$ cat src/rtl/cu_mem_arbiter.sv
// cu_mem_arbiter: round-robin arbiter sharing one SRAM port between IF reads and MEM reads/writes.
// Every access runs IDLE -> ISSUE -> (WAIT) -> RESP; all outputs are registered.
module cu_mem_arbiter #(
    parameter int ADDR_W   = 7,
    parameter int DATA_W   = 32,
    parameter int SRAM_LAT = 1
) (
    input  logic              soc_clk,
    input  logic              soc_rst_n,
    input  logic              if_req,
    input  logic [ADDR_W-1:0] if_addr,
    output logic              if_ack,
    output logic [DATA_W-1:0] if_rdata,
    input  logic              mem_req,
    input  logic [ADDR_W-1:0] mem_addr,
    input  logic [3:0]        mem_be,
    input  logic              mem_we,
    input  logic [DATA_W-1:0] mem_wdata,
    output logic              mem_ack,
    output logic [DATA_W-1:0] mem_rdata,
    output logic              sram_en,
    output logic              sram_we,
    output logic [ADDR_W-1:0] sram_addr,
    output logic [3:0]        sram_be,
    output logic [DATA_W-1:0] sram_wdata,
    input  logic [DATA_W-1:0] sram_rdata,
    output logic              busy,
    output logic              last_grant
);
    localparam int CNT_W = $clog2(SRAM_LAT + 1);

    typedef enum logic [1:0] {
        ST_IDLE,
        ST_ISSUE,
        ST_WAIT,
        ST_RESP
    } state_t;

    state_t              state_q, state_d;
    logic                owner_q, owner_d;
    logic [CNT_W-1:0]    cnt_q, cnt_d;
    logic                last_grant_q, last_grant_d;
    logic                if_ack_q, if_ack_d;
    logic                mem_ack_q, mem_ack_d;
    logic [DATA_W-1:0]   if_rdata_q, if_rdata_d;
    logic [DATA_W-1:0]   mem_rdata_q, mem_rdata_d;
    logic                sram_en_q, sram_en_d;
    logic                sram_we_q, sram_we_d;
    logic [ADDR_W-1:0]   sram_addr_q, sram_addr_d;
    logic [3:0]          sram_be_q, sram_be_d;
    logic [DATA_W-1:0]   sram_wdata_q, sram_wdata_d;
    logic                busy_q, busy_d;
    logic                grant_mem;
    logic                cap_we;

    always_comb begin
        state_d      = state_q;
        owner_d      = owner_q;
        cnt_d        = cnt_q;
        last_grant_d = last_grant_q;
        if_rdata_d   = if_rdata_q;
        mem_rdata_d  = mem_rdata_q;
        if_ack_d     = 1'b0;
        mem_ack_d    = 1'b0;
        sram_en_d    = 1'b0;
        sram_we_d    = 1'b0;
        sram_addr_d  = '0;
        sram_be_d    = '0;
        sram_wdata_d = '0;
        grant_mem    = 1'b0;
        cap_we       = 1'b0;

        unique case (state_q)
            ST_IDLE: begin
                if (if_req || mem_req) begin
                    // The SRAM output registers double as the captured request fields.
                    grant_mem    = mem_req && (!if_req || !last_grant_q);
                    cap_we       = grant_mem && mem_we;
                    owner_d      = grant_mem;
                    last_grant_d = grant_mem;
                    sram_en_d    = 1'b1;
                    sram_we_d    = cap_we;
                    sram_addr_d  = grant_mem ? mem_addr : if_addr;
                    sram_be_d    = cap_we ? mem_be : 4'hF;
                    sram_wdata_d = grant_mem ? mem_wdata : '0;
                    state_d      = ST_ISSUE;
                end
            end
            ST_ISSUE: begin
                if (sram_we_q) begin
                    // Only MEM can own a write.
                    mem_ack_d   = 1'b1;
                    mem_rdata_d = '0;
                    state_d     = ST_RESP;
                end else begin
                    cnt_d   = CNT_W'(SRAM_LAT);
                    state_d = ST_WAIT;
                end
            end
            ST_WAIT: begin
                cnt_d = cnt_q - 1'b1;
                if (cnt_q == CNT_W'(1)) begin
                    state_d = ST_RESP;
                    if (owner_q) begin
                        mem_ack_d   = 1'b1;
                        mem_rdata_d = sram_rdata;
                    end else begin
                        if_ack_d   = 1'b1;
                        if_rdata_d = sram_rdata;
                    end
                end
            end
            ST_RESP: begin
                state_d = ST_IDLE;
            end
            default: begin
                state_d = ST_IDLE;
            end
        endcase

        busy_d = (state_d != ST_IDLE);
    end

    always_ff @(posedge soc_clk) begin
        if (!soc_rst_n) begin
            state_q      <= ST_IDLE;
            owner_q      <= 1'b0;
            cnt_q        <= '0;
            last_grant_q <= 1'b0;
            if_ack_q     <= 1'b0;
            mem_ack_q    <= 1'b0;
            if_rdata_q   <= '0;
            mem_rdata_q  <= '0;
            sram_en_q    <= 1'b0;
            sram_we_q    <= 1'b0;
            sram_addr_q  <= '0;
            sram_be_q    <= '0;
            sram_wdata_q <= '0;
            busy_q       <= 1'b0;
        end else begin
            state_q      <= state_d;
            owner_q      <= owner_d;
            cnt_q        <= cnt_d;
            last_grant_q <= last_grant_d;
            if_ack_q     <= if_ack_d;
            mem_ack_q    <= mem_ack_d;
            if_rdata_q   <= if_rdata_d;
            mem_rdata_q  <= mem_rdata_d;
            sram_en_q    <= sram_en_d;
            sram_we_q    <= sram_we_d;
            sram_addr_q  <= sram_addr_d;
            sram_be_q    <= sram_be_d;
            sram_wdata_q <= sram_wdata_d;
            busy_q       <= busy_d;
        end
    end

    assign if_ack     = if_ack_q;
    assign if_rdata   = if_rdata_q;
    assign mem_ack    = mem_ack_q;
    assign mem_rdata  = mem_rdata_q;
    assign sram_en    = sram_en_q;
    assign sram_we    = sram_we_q;
    assign sram_addr  = sram_addr_q;
    assign sram_be    = sram_be_q;
    assign sram_wdata = sram_wdata_q;
    assign busy       = busy_q;
    assign last_grant = last_grant_q;

endmodule

$ cat config.mk
export PLATFORM = asap7
export DESIGN_NAME = cu_mem_arbiter
export DESIGN_NICKNAME = d
export VERILOG_FILES = /design/src/rtl/cu_mem_arbiter.sv
export SDC_FILE = /design/constraint.sdc
export NUM_CORES = 1
export LEC_CHECK = 0
export BUFFER_PORTS_ARGS = -buffer_cell BUFx4_ASAP7_75t_R
export CORE_ASPECT_RATIO = 0.6
export CORE_MARGIN = 1
export CORE_UTILIZATION = 31
export CORNER = BC
export DETAILED_ROUTE_END_ITERATION = 7
export PLACE_DENSITY = 0.67
export SLEW_MARGIN = 10
export SYNTH_ARGS = -nofsm -noshare
export SYNTH_HDL_FRONTEND = slang
export SYNTH_SLANG_ARGS = --single-unit
$ cat constraint.sdc
# times in ps, capacitances in fF
create_clock -name soc_clk -period 210 [get_ports soc_clk]
set_clock_uncertainty 15 [all_clocks]
set_input_delay 31.5 -clock soc_clk [delete_from_list [all_inputs] [get_ports soc_clk]]
set_output_delay 31.5 -clock soc_clk [all_outputs]
set_load 1 [all_outputs]
==> impl_results.md, run 1 <==
* Status: completed
* PD cells at between 20000 and 25000 mW/mm^2
* Via Count at slightly above 6k
* Hold Path Stages at 4
* Worst skew pair latency at 61 ps
* Antenna Violating Nets Remaining at 0
* Seq/Total Area, Yosys at just over 50%
* Max Root-Sink Buffers at 2
* Clk root buf: BUFx4
* Worst r2r src: state_q[0]
* Hold_sp: sram_rdata[6]
* Clk network pwr share at around 47%
* Worst R2R Setup Slack at around 8.7 ps
* P_int at ~0.0019 W
* Synth-to-Final Area Change at 64.7%
* Switching Share at 22.8%
* Yosys synthesis warning count at 1
* CTS buffer count at 17
* Final min period at ~200 ps
* Post-Route WL at roughly 2 mm
* Final Hold Slack at roughly 5.3 ps
* Max Freq at approximately 5000 MHz
* CTS sink cnt at 116
* Reg2reg end: mem_rdata[19]
* Largest area contributor in the synthesized netlist: DFFHQNx1
* Final Max Slew Viols at 0
* GRT overflow at 0
* PostCTS Resize Cnt at 0
* Arr. time, crit path at 242 ps
* Placement row count at 41
* RePlAce Congestion at 0.549
* CTS tree: done
* Leak at between 70 and 80 nW
* CP Launch Point: state_q[0]
* # port buffers at between 150 and 200
* Hold Path End: if_rdata[6]
* Hold/Removal Path Class: in2reg
* Global Route Usage Sum at about 8.4%
* Setup-failing EPs final at 0
* TNS Setup at 0 ps
* Cell variety after synth at 25
* Die Footprint at roughly 280 sq um
* Max FO, Critical Path at 28
* Post-synth top area share at about half
* PnR worst setup slack at between 8 and 9 ps
* Post-CTS Setup Bufs at 0
* Unrepaired setup endpoints after global routing: false
* DR iter-0 viols at 145
* Final HPWL DP at about 1.2 mm
* Ant diodes at 0
* Syn Area/Cell at 0.128 sq um
* Worst Tran Pin Value at roughly 70 ps
* WP data required at 251 ps
* Combinational Power Share at around 16%
* Crit Path Category: reg2reg
* Placed Area at between 80 and 90 sq um
* Synth top area cells: DFFHQNx1, INVx1, AND2x2
* Placed insts at 776
* Starting Density at 31.7%
* Chip width at approximately 21 um
* Via density at 5.97
* R2r worst-path depth at 5
* Most frequent cells in the layout: BUFx2, BUFx4, INVx1, DFFHQNx1, AND2x2
* Critical path cell sequence: INVx1 -> OR4x2 -> BUFx6f -> AND4x1 -> AO21x1
* Syn Inst Count at 513
* Vias in the first global route at ~5.6k
* Die Height at about 13 um
* Switch Pwr at around 0.00056 W
* Startpoint types: flip-flop
* CTS Hold Bufs at ~160
* Synthesized area at 65.9 sq um
* I/O pins at 200
* Post-route DRC at 0
* Final instance area at roughly 110 sq um
* Hold Fails Final Rpt at 0
* Pre-CTS WS at around 19 ps
* CP max stage delay at roughly 43 ps
* Max_cap viols at 0
* WP buf/inv at 2
* Sequential Power Share at a little under two fifths
* Share of cells above drive strength 1 at slightly above 60%
* Finished Layout Cells at between 1k and 1.5k
* VDD IR max at 7.57 mV
* Core area at approximately 210 sq um
* Avg WL per Cell at between 1.5 and 2 um
* CP delay by family, top: simple AND/OR/NAND/NOR gates
* Largest net degree at the start of global routing at 34
* Net Count, Synth at 600
* First-pass iteration count of the detailed router at 4
* Register bit total from synthesis at 116
* Setup crit end kind: flip-flop
* Leading cell type in the layout, fill and taps excluded: BUFx2
* H-tree Lvls at 4
* Worst-path clk slew at 11 ps
* First-pass GRT wire length at between 2 and 3 mm
* Nets at 1010
* CP max stage cell: DFFHQNx1
* Slew margin rel. at 78.3%
* Final Cycle Share at 95.9%
-- layout make-up --
type	instances	area [sq um]
Clock buffer	25	5.50
Fill cell	952	99.5
Tap cell	82	2.39
Inverter	117	5.18
Clock inverter	7	0.583
Sequential cell	116	33.8
Timing Repair Buffer	427	37.7
Multi-Input combinational cell	244	23.4
-- worst max path at each step --
stage | to | cells after the start
floorplan | if_rdata[4] | 7
global placement | mem_rdata[3] | 5
detailed placement | mem_rdata[0] | 5
CTS | sram_wdata[6] | 5
global route | sram_wdata[3] | 5
finish | mem_rdata[19] | 5
-- cells by family (layout without fill, tap and decap cells) --
kind of cell | after synthesis | in the layout | share of synthesized area, %
simple gates | 160 | 160 | 22.4
compound gates | 84 | 84 | 13.1
buf+inv | 153 | 576 | 13.2
flops | 116 | 116 | 51.3
-- through the flow --
stage               utilization, %  power (W)
finish                        52.2    0.00246
global route                  52.2    0.00252
CTS                           50.5    0.00244
detailed placement            41.9    0.00124
global placement              41.9    0.00124
floorplan                        -    0.00110
-- flip-flops by register name (all words and copies together), names as in the netlist --
| register | cells |
|---|---|
| if_ack | 1 |
| sram_addr | 7 |
| cnt_q | 1 |
| busy | 1 |
| sram_wdata | 32 |
| sram_be | 4 |
| mem_ack | 1 |
| last_grant | 1 |
| if_rdata | 32 |
| sram_we | 1 |
| mem_rdata | 32 |
| sram_en | 1 |
| state_q | 2 |
-- power by group through the flow --
stage | Clock, W | Sequential, W | Combinational [W]
detailed placement | 0 | 0.000943 | 0.000299
finish | 0.00115 | 0.000918 | 0.000394
global route | 0.00119 | 0.000919 | 0.000410
floorplan | 0 | 0.000940 | 0.000165
global placement | 0 | 0.000943 | 0.000299
CTS | 0.00116 | 0.000918 | 0.000368
-- worst register-to-register path, delay by kind of cell, from the launching register on --
family,cells,stage delay [ps]
buf+inv,2,39
compound gates,1,16
flops,1,43
simple gates,2,83
-- layer usage --
| metal | global-route usage, % | share of wire, % | vias to the layer above | routed length [um] |
|---|---|---|---|---|
| M1 | - | - | 2443 | - |
| M2 | 17.7 | 37 | 3073 | 741 |
| M3 | 13.9 | 41 | 477 | 824 |
| M5 | 2.26 | 3.3 | 0 | 65 |
| M6 | 0 | 0 | 0 | 0 |
| M4 | 8.13 | 18 | 80 | 366 |
| M7 | 0 | 0 | - | 0 |
-- synthesized netlist by cell type (all sizes together) --
cell type	number
AND2	52
AND3	35
AND4	33
AO21	34
AO221	1
AOI21	1
BUF	36
DFFHQN	116
INV	117
NAND2	35
OA21	14
OA211	33
OAI21	1
OR2	1
OR3	2
OR4	2
Note: power is estimated with default switching activity, not from simulation.
==> run 2, diff against run 1 <==
- CORE_UTILIZATION: 31 -> 46
- PLACE_DENSITY: 0.67 -> 0.87
==> impl_results.md, run 2 (synthesis gave the netlist of run 1 again) <==
* RePlAce Congestion at 0.547 (-0.47%)
* Antenna Violating Nets Remaining at 0 (unchanged)
* Worst skew pair latency at 60 ps (about the same)
* Slew margin rel. at 78.0% (-0.38 points)
* Core area at 141 sq um (-32%)
* Worst-path clk slew at 13 ps (about the same)
* Max Freq at 4960 MHz (-0.18%)
* CP max stage delay at 43 ps (about the same)
* Final HPWL DP at 1.17 mm (-5.7%)
* Arr. time, crit path at 237 ps (-5 ps)
* Hold Fails Final Rpt at 0 (unchanged)
* CP delay by family, top: simple AND/OR/NAND/NOR gates
* Hold Path Stages at 4 (unchanged)
* WP data required at 245 ps (-5 ps)
* Final Max Slew Viols at 0 (unchanged)
* CP max stage cell: DFFHQNx1
* Final Hold Slack at 5.93 ps (+0.682 ps)
* Via density at 6.12 (+2.6%)
* GRT overflow at 0 (unchanged)
* Starting Density at 46.6% (+15 points)
* TNS Setup at 0 ps (unchanged)
* H-tree Lvls at 4 (unchanged)
* Cell depth of the worst setup path at 5 (unchanged)
* Final min period at 202 ps (+0.361 ps)
* Via Count at 6108 (+0.58%)
* Die Height at 11.3 um (-15%)
* First-pass iteration count of the detailed router at 4 (unchanged)
* Ant diodes at 0 (unchanged)
* Startpoint types: flip-flop
* Largest net degree at the start of global routing at 39 (+15%)
* Setup-failing EPs final at 0 (unchanged)
* Critical path cell sequence: INVx1 -> OR4x2 -> BUFx6f -> NAND2x1 -> OA211x2
* Hold Path End: if_rdata[10]
* VDD IR max at 9.33 mV (+23%)
* WP buf/inv at 2 (unchanged)
* Global Route Usage Sum at 11.4% (+2.9 points)
* R2r worst-path depth at 5 (unchanged)
* Unrepaired setup endpoints after global routing: false
* Final Cycle Share at 96.0% (+0.17 points)
* Clk root buf: BUFx4
* I/O pins at 200 (unchanged)
* Vias in the first global route at 6003 (+6.3%)
* Hold_sp: sram_rdata[10]
* Crit Path Category: reg2reg
* Synth-to-Final Area Change at 63.8%
* DR iter-0 viols at 92 (-37%)
* CTS tree: done
* Max Root-Sink Buffers at 2 (unchanged)
* Worst Tran Pin Value at 70.5 ps (+1.22 ps)
* Hold/Removal Path Class: in2reg
* CTS buffer count at 17 (unchanged)
* PD cells at 23200 mW/mm^2 (+2.1%)
* Most frequent cells in the layout: BUFx2, BUFx4, INVx1, DFFHQNx1, AND2x2
* Post-route DRC at 0 (unchanged)
* Chip width at 17.5 um (-16%)
* Nets at 1004 (-0.59%)
* Share of cells above drive strength 1 at 60.2% (-0.26 points)
* Status: completed
* Leading cell type in the layout, fill and taps excluded: BUFx2
* # port buffers at 199 (unchanged)
* Avg WL per Cell at 1.87 um (-4.9%)
* First-pass GRT wire length at 2.83 mm (-2.7%)
* PostCTS Resize Cnt at 0 (unchanged)
* Setup crit end kind: flip-flop
* Reg2reg end: if_rdata[18]
* Leak at 75.9 nW (about the same)
* Worst r2r src: state_q[0]
* Max FO, Critical Path at 36 (+29%)
* Die Footprint at 197 sq um (-29%)
* Worst R2R Setup Slack at 8 ps (about the same)
* Post-Route WL at 1.86 mm (-6.8%)
* CTS sink cnt at 116 (unchanged)
* Placement row count at 34 (-17%)
* Max_cap viols at 0 (unchanged)
## run 2: cell types whose count changed in the layout (fill, tap and decap cells not counted), sizes merged
cell / previous run / this run
BUF: 452 / 447
INV: 124 / 123
## run 2: how the worst max path moves through the flow
stage                          start  slack [ps]            end
after floorplan           last_grant          33    if_rdata[4]
after global placement    state_q[0]          21   if_rdata[16]
after detailed placement  state_q[0]          19  mem_rdata[15]
after CTS                 state_q[0]          20  mem_rdata[22]
after global routing      state_q[0]           9   if_rdata[18]
final                     state_q[0]           8   if_rdata[18]
## run 2: timing repair
item                                   4_1_cts  5_1_grt
setup buffers                                0        0
endpoints found under the hold margin      111       25
hold buffers                               160       48
## run 2: where the power goes
group | internal [W] | switching (W)
clock network | 0.000815 | 0.000379
registers | 0.000898 | 0.0000212
logic | 0.000246 | 0.000142
## run 2: tightest hold or removal path, stage by stage
cell	delay, ps
BUFx2	10
BUFx4	17
BUFx2	14
OA211x2	21
## run 2: final cells by class
cell class / instances / area (sq um)
Fill cell: 576 / 33.3
Timing Repair Buffer: 421 / 37.2
Multi-Input combinational cell: 244 / 23.4
Clock buffer: 26 / 5.93
Inverter: 117 / 5.18
Clock inverter: 6 / 0.496
Tap cell: 68 / 1.98
Sequential cell: 116 / 33.8
## run 2: stage by stage
step / setup WS [ps] / utilization (%) / total power (W) / instances / cell area, sq um
6_report: 8.35 / 76.4 / 0.00250 / 998 / 108
5_1_grt: 9.46 / 76.4 / 0.00255 / 998 / 108
4_1_cts: 19.8 / 73.9 / 0.00248 / 950 / 104
3_5_place_dp: 18.7 / 61.1 / 0.00124 / 758 / 86.4
3_3_place_gp: 21.0 / 61.1 / 0.00123 / 758 / 86.4
2_1_floorplan: 33.2 / - / 0.00110 / 513 / 65.9
## run 2: layer usage
| layer | wire length, um | vias to the layer above | part of all wire (%) | GRT usage [%] |
|---|---|---|---|---|
| M1 | - | 2431 | - | - |
| M2 | 609 | 3075 | 33 | 21.9 |
| M3 | 916 | 464 | 49 | 23.5 |
| M4 | 242 | 138 | 13 | 5.70 |
| M5 | 94 | 0 | 5.0 | 4.59 |
| M6 | 0 | 0 | 0 | 0 |
| M7 | 0 | - | 0 | 0 |
==> run 3, diff against run 2 <==
- ABC_AREA: unset -> 1
- CAP_MARGIN: unset -> 0
- CORE_UTILIZATION: 46 -> 51
- PLACE_DENSITY: 0.87 -> 0.93
==> impl_results.md, run 3 <==
* Worst skew pair latency at 62 ps (+2 ps)
* Cell depth of the worst setup path at 2 (-3)
* Ant diodes at 0 (unchanged)
* Adder-cell share of the synthesized area at 0% (unchanged)
* Synth top area cells: DFFHQNx1, AOI21x1, OAI21x1
* Unrepaired setup endpoints after global routing: false
* Starting Density at 52.8% (+6.1 points)
* Via density at 6.56 (+7.2%)
* Design Power at 0.00260 W (+4.1%)
* First-pass iteration count of the detailed router at 4 (unchanged)
* Asr flop ratio synth at 0% (unchanged)
* Hold Path Stages at 5 (+1)
* CTS buffer count at 17 (unchanged)
* Die Height at 11.2 um (-0.81%)
* Crit Path Category: reg2out
* Arr. time, crit path at 160 ps (-77 ps)
* First-pass GRT wire length at 3.32 mm (+17%)
* Post-synth top area share at 47.2% (-4.1 points)
* Vias in the first global route at 6486 (+8.0%)
* XOR/XNOR Fraction of Synth Area at 0% (unchanged)
* Hold/Removal Path Class: in2reg
* Global Route Usage Sum at 13.6% (+2.3 points)
* GR Util M2 at 27.2% (+5.4 points)
* Synth-to-Final Area Change at 60.0%
* Hold Fails Final Rpt at 0 (unchanged)
* Setup crit end kind: output port
* CTS tree: done
* Most common cell in the netlist: INVx1
* Commonest cells in the netlist: INVx1, DFFHQNx1, AOI21x1, OAI21x1, NAND2x1
* Max FO, Critical Path at 5 (-86%)
* Grt peak-use layer: M3
* Largest family of logic cells by synthesized area: compound AO/OA/AOI/OAI gates
* Slew margin rel. at 75.4% (-2.5 points)
* Largest net degree at the start of global routing at 35 (-10%)
* I/O pins at 200 (unchanged)
* Syn Inst Count at 556 (+8.4%)
* Startpoint types: flip-flop
* Placement row count at 33 (-2.9%)
* CP max stage cell: DFFHQNx2
* Share of cells above drive strength 1 at 50.7% (-9.5 points)
* Via Count at 6832 (+12%)
* Leading cell type in the layout, fill and taps excluded: BUFx2
* Antenna Violating Nets Remaining at 0 (unchanged)
* Nets at 1049 (+4.5%)
* VDD IR max at 10.3 mV (+11%)
* CP delay by family, top: flip-flops
* Post-CTS Setup Bufs at 0 (unchanged)
* Max Root-Sink Buffers at 2 (unchanged)
* M4 GRT Util at 5.15% (-0.55 points)
* WP buf/inv at 2 (unchanged)
* Complex-gate fraction of the synthesized area at 23.7% (+11 points)
* Yosys synthesis warning count at 1 (unchanged)
* Critical path cell sequence: INVx1 -> BUFx4
* Final Max Slew Viols at 0 (unchanged)
* CTS sink cnt at 116 (unchanged)
* TNS Setup at 0 ps (unchanged)
* Post-route DRC at 0 (unchanged)
* Register bit total from synthesis at 116 (unchanged)
* Net Count, Synth at 643 (+7.2%)
* RePlAce Congestion at 0.574 (+4.9%)
* Final Cycle Share at 98.2% (+2.2 points)
* Clk root buf: BUFx4
* Seq/Total Area, Yosys at 47.2% (-4.1 points)
* R2r worst-path depth at 7 (+2)
* Largest area contributor in the synthesized netlist: DFFHQNx1
* H-tree Lvls at 4 (unchanged)
* Leak at 75.1 nW (-1.1%)
* GRT overflow at 0 (unchanged)
* Final HPWL DP at 1.33 mm (+13%)
* Chip width at 17.3 um (-0.87%)
* Core area at 136 sq um (-4.0%)
* Status: completed
* M3 usage in global routing at 28.4% (+4.9 points)
* Final Hold Slack at 0.784 ps (-5.15 ps)
* Synthesized area at 71.6 sq um (+8.7%)
* Worst-path clk slew at 12 ps (about the same)
* Avg WL per Cell at 2.21 um (+18%)
* Final min period at 206 ps (+4.64 ps)
* Post-synthesis simple-gate area fraction at 16.6% (-5.7 points)
* Cell variety after synth at 19 (-24%)
* Worst Tran Pin Value at 78.6 ps (+8.06 ps)
* Syn Area/Cell at 0.129 sq um (+0.29%)
* Setup-failing EPs final at 0 (unchanged)
* CP max stage delay at 57 ps (+13 ps)
* WP data required at 164 ps (-82 ps)
* Ys flop type: DFFHQNx1
* PD cells at 22700 mW/mm^2 (-1.9%)
* Max Freq at 4850 MHz (-2.2%)
* Post-Route WL at 2.30 mm (+23%)
* Most frequent cells in the layout: BUFx2, BUFx4, INVx1
* Die Footprint at 193 sq um (-1.7%)
* Final Core Density at 84.4% (+8.0 points)
* DR iter-0 viols at 182 (+98%)
* # port buffers at 199 (unchanged)
* Max_cap viols at 0 (unchanged)
[run 3: worst paths after layout]
kind | from | endpoint | slack [ps]
worst min-delay path | sram_rdata[31] | if_rdata[31] | 0.8
worst max register to register | state_q[0] | if_rdata[9] | 6
worst max-delay path | last_grant | last_grant | 4
worst min register to register | if_rdata[19] | if_rdata[19] | 21
[run 3: area by class of cell]
cell class | instances | area [sq um]
Timing Repair Buffer | 430 | 37.7
Sequential cell | 116 | 33.9
Multi-Input combinational cell | 275 | 29.0
Fill cell | 444 | 21.1
Clock buffer | 24 | 5.70
Inverter | 122 | 5.37
Tap cell | 66 | 1.92
Clock inverter | 8 | 1.01
[run 3: power breakdown]
part	total, W	internal [W]	switching [W]
Clock	0.00122	0.000805	0.000417
Sequential	0.000927	0.000898	0.0000287
Combinational	0.000453	0.000245	0.000208
[run 3: cell families after synthesis]
logic type             count (synthesis)
DFF                                  116
AOI/OAI and AO/OA                    148
buffers and inverters                165
and+or+nand+nor                      127
[run 3: through the flow]
step                      instance area (sq um)  worst slack [ps]  cells
after floorplan                            71.6              17.9    556
after global placement                     92.3              16.8    797
after detailed placement                   92.3              10.4    797
after CTS                                   111              3.78    996
after global routing                        115             0.517   1041
final                                       115              3.72   1041
[run 3: worst register-to-register path: stages, from the launching register on]
cell,delay (ps)
DFFHQNx2,56
INVx2,16
NOR3x1,20
NAND2x2,21
BUFx6f,25
OAI21x1,15
BUFx2,17
AOI21x1,9
[run 3: what timing repair did]
action / 4_1_cts / 5_1_grt
endpoints found under the hold margin: 109 / 24
gates resized for setup: 0 / 3
hold buffers: 167 / 45
setup endpoints to repair: 0 / 4
[run 3: layer usage]
layer  routed length, um  vias up
M7                     0        -
M6                     0        0
M5                   167        0
M4                   285      164
M3                  1140      582
M2                   701     3512
M1                     -     2574
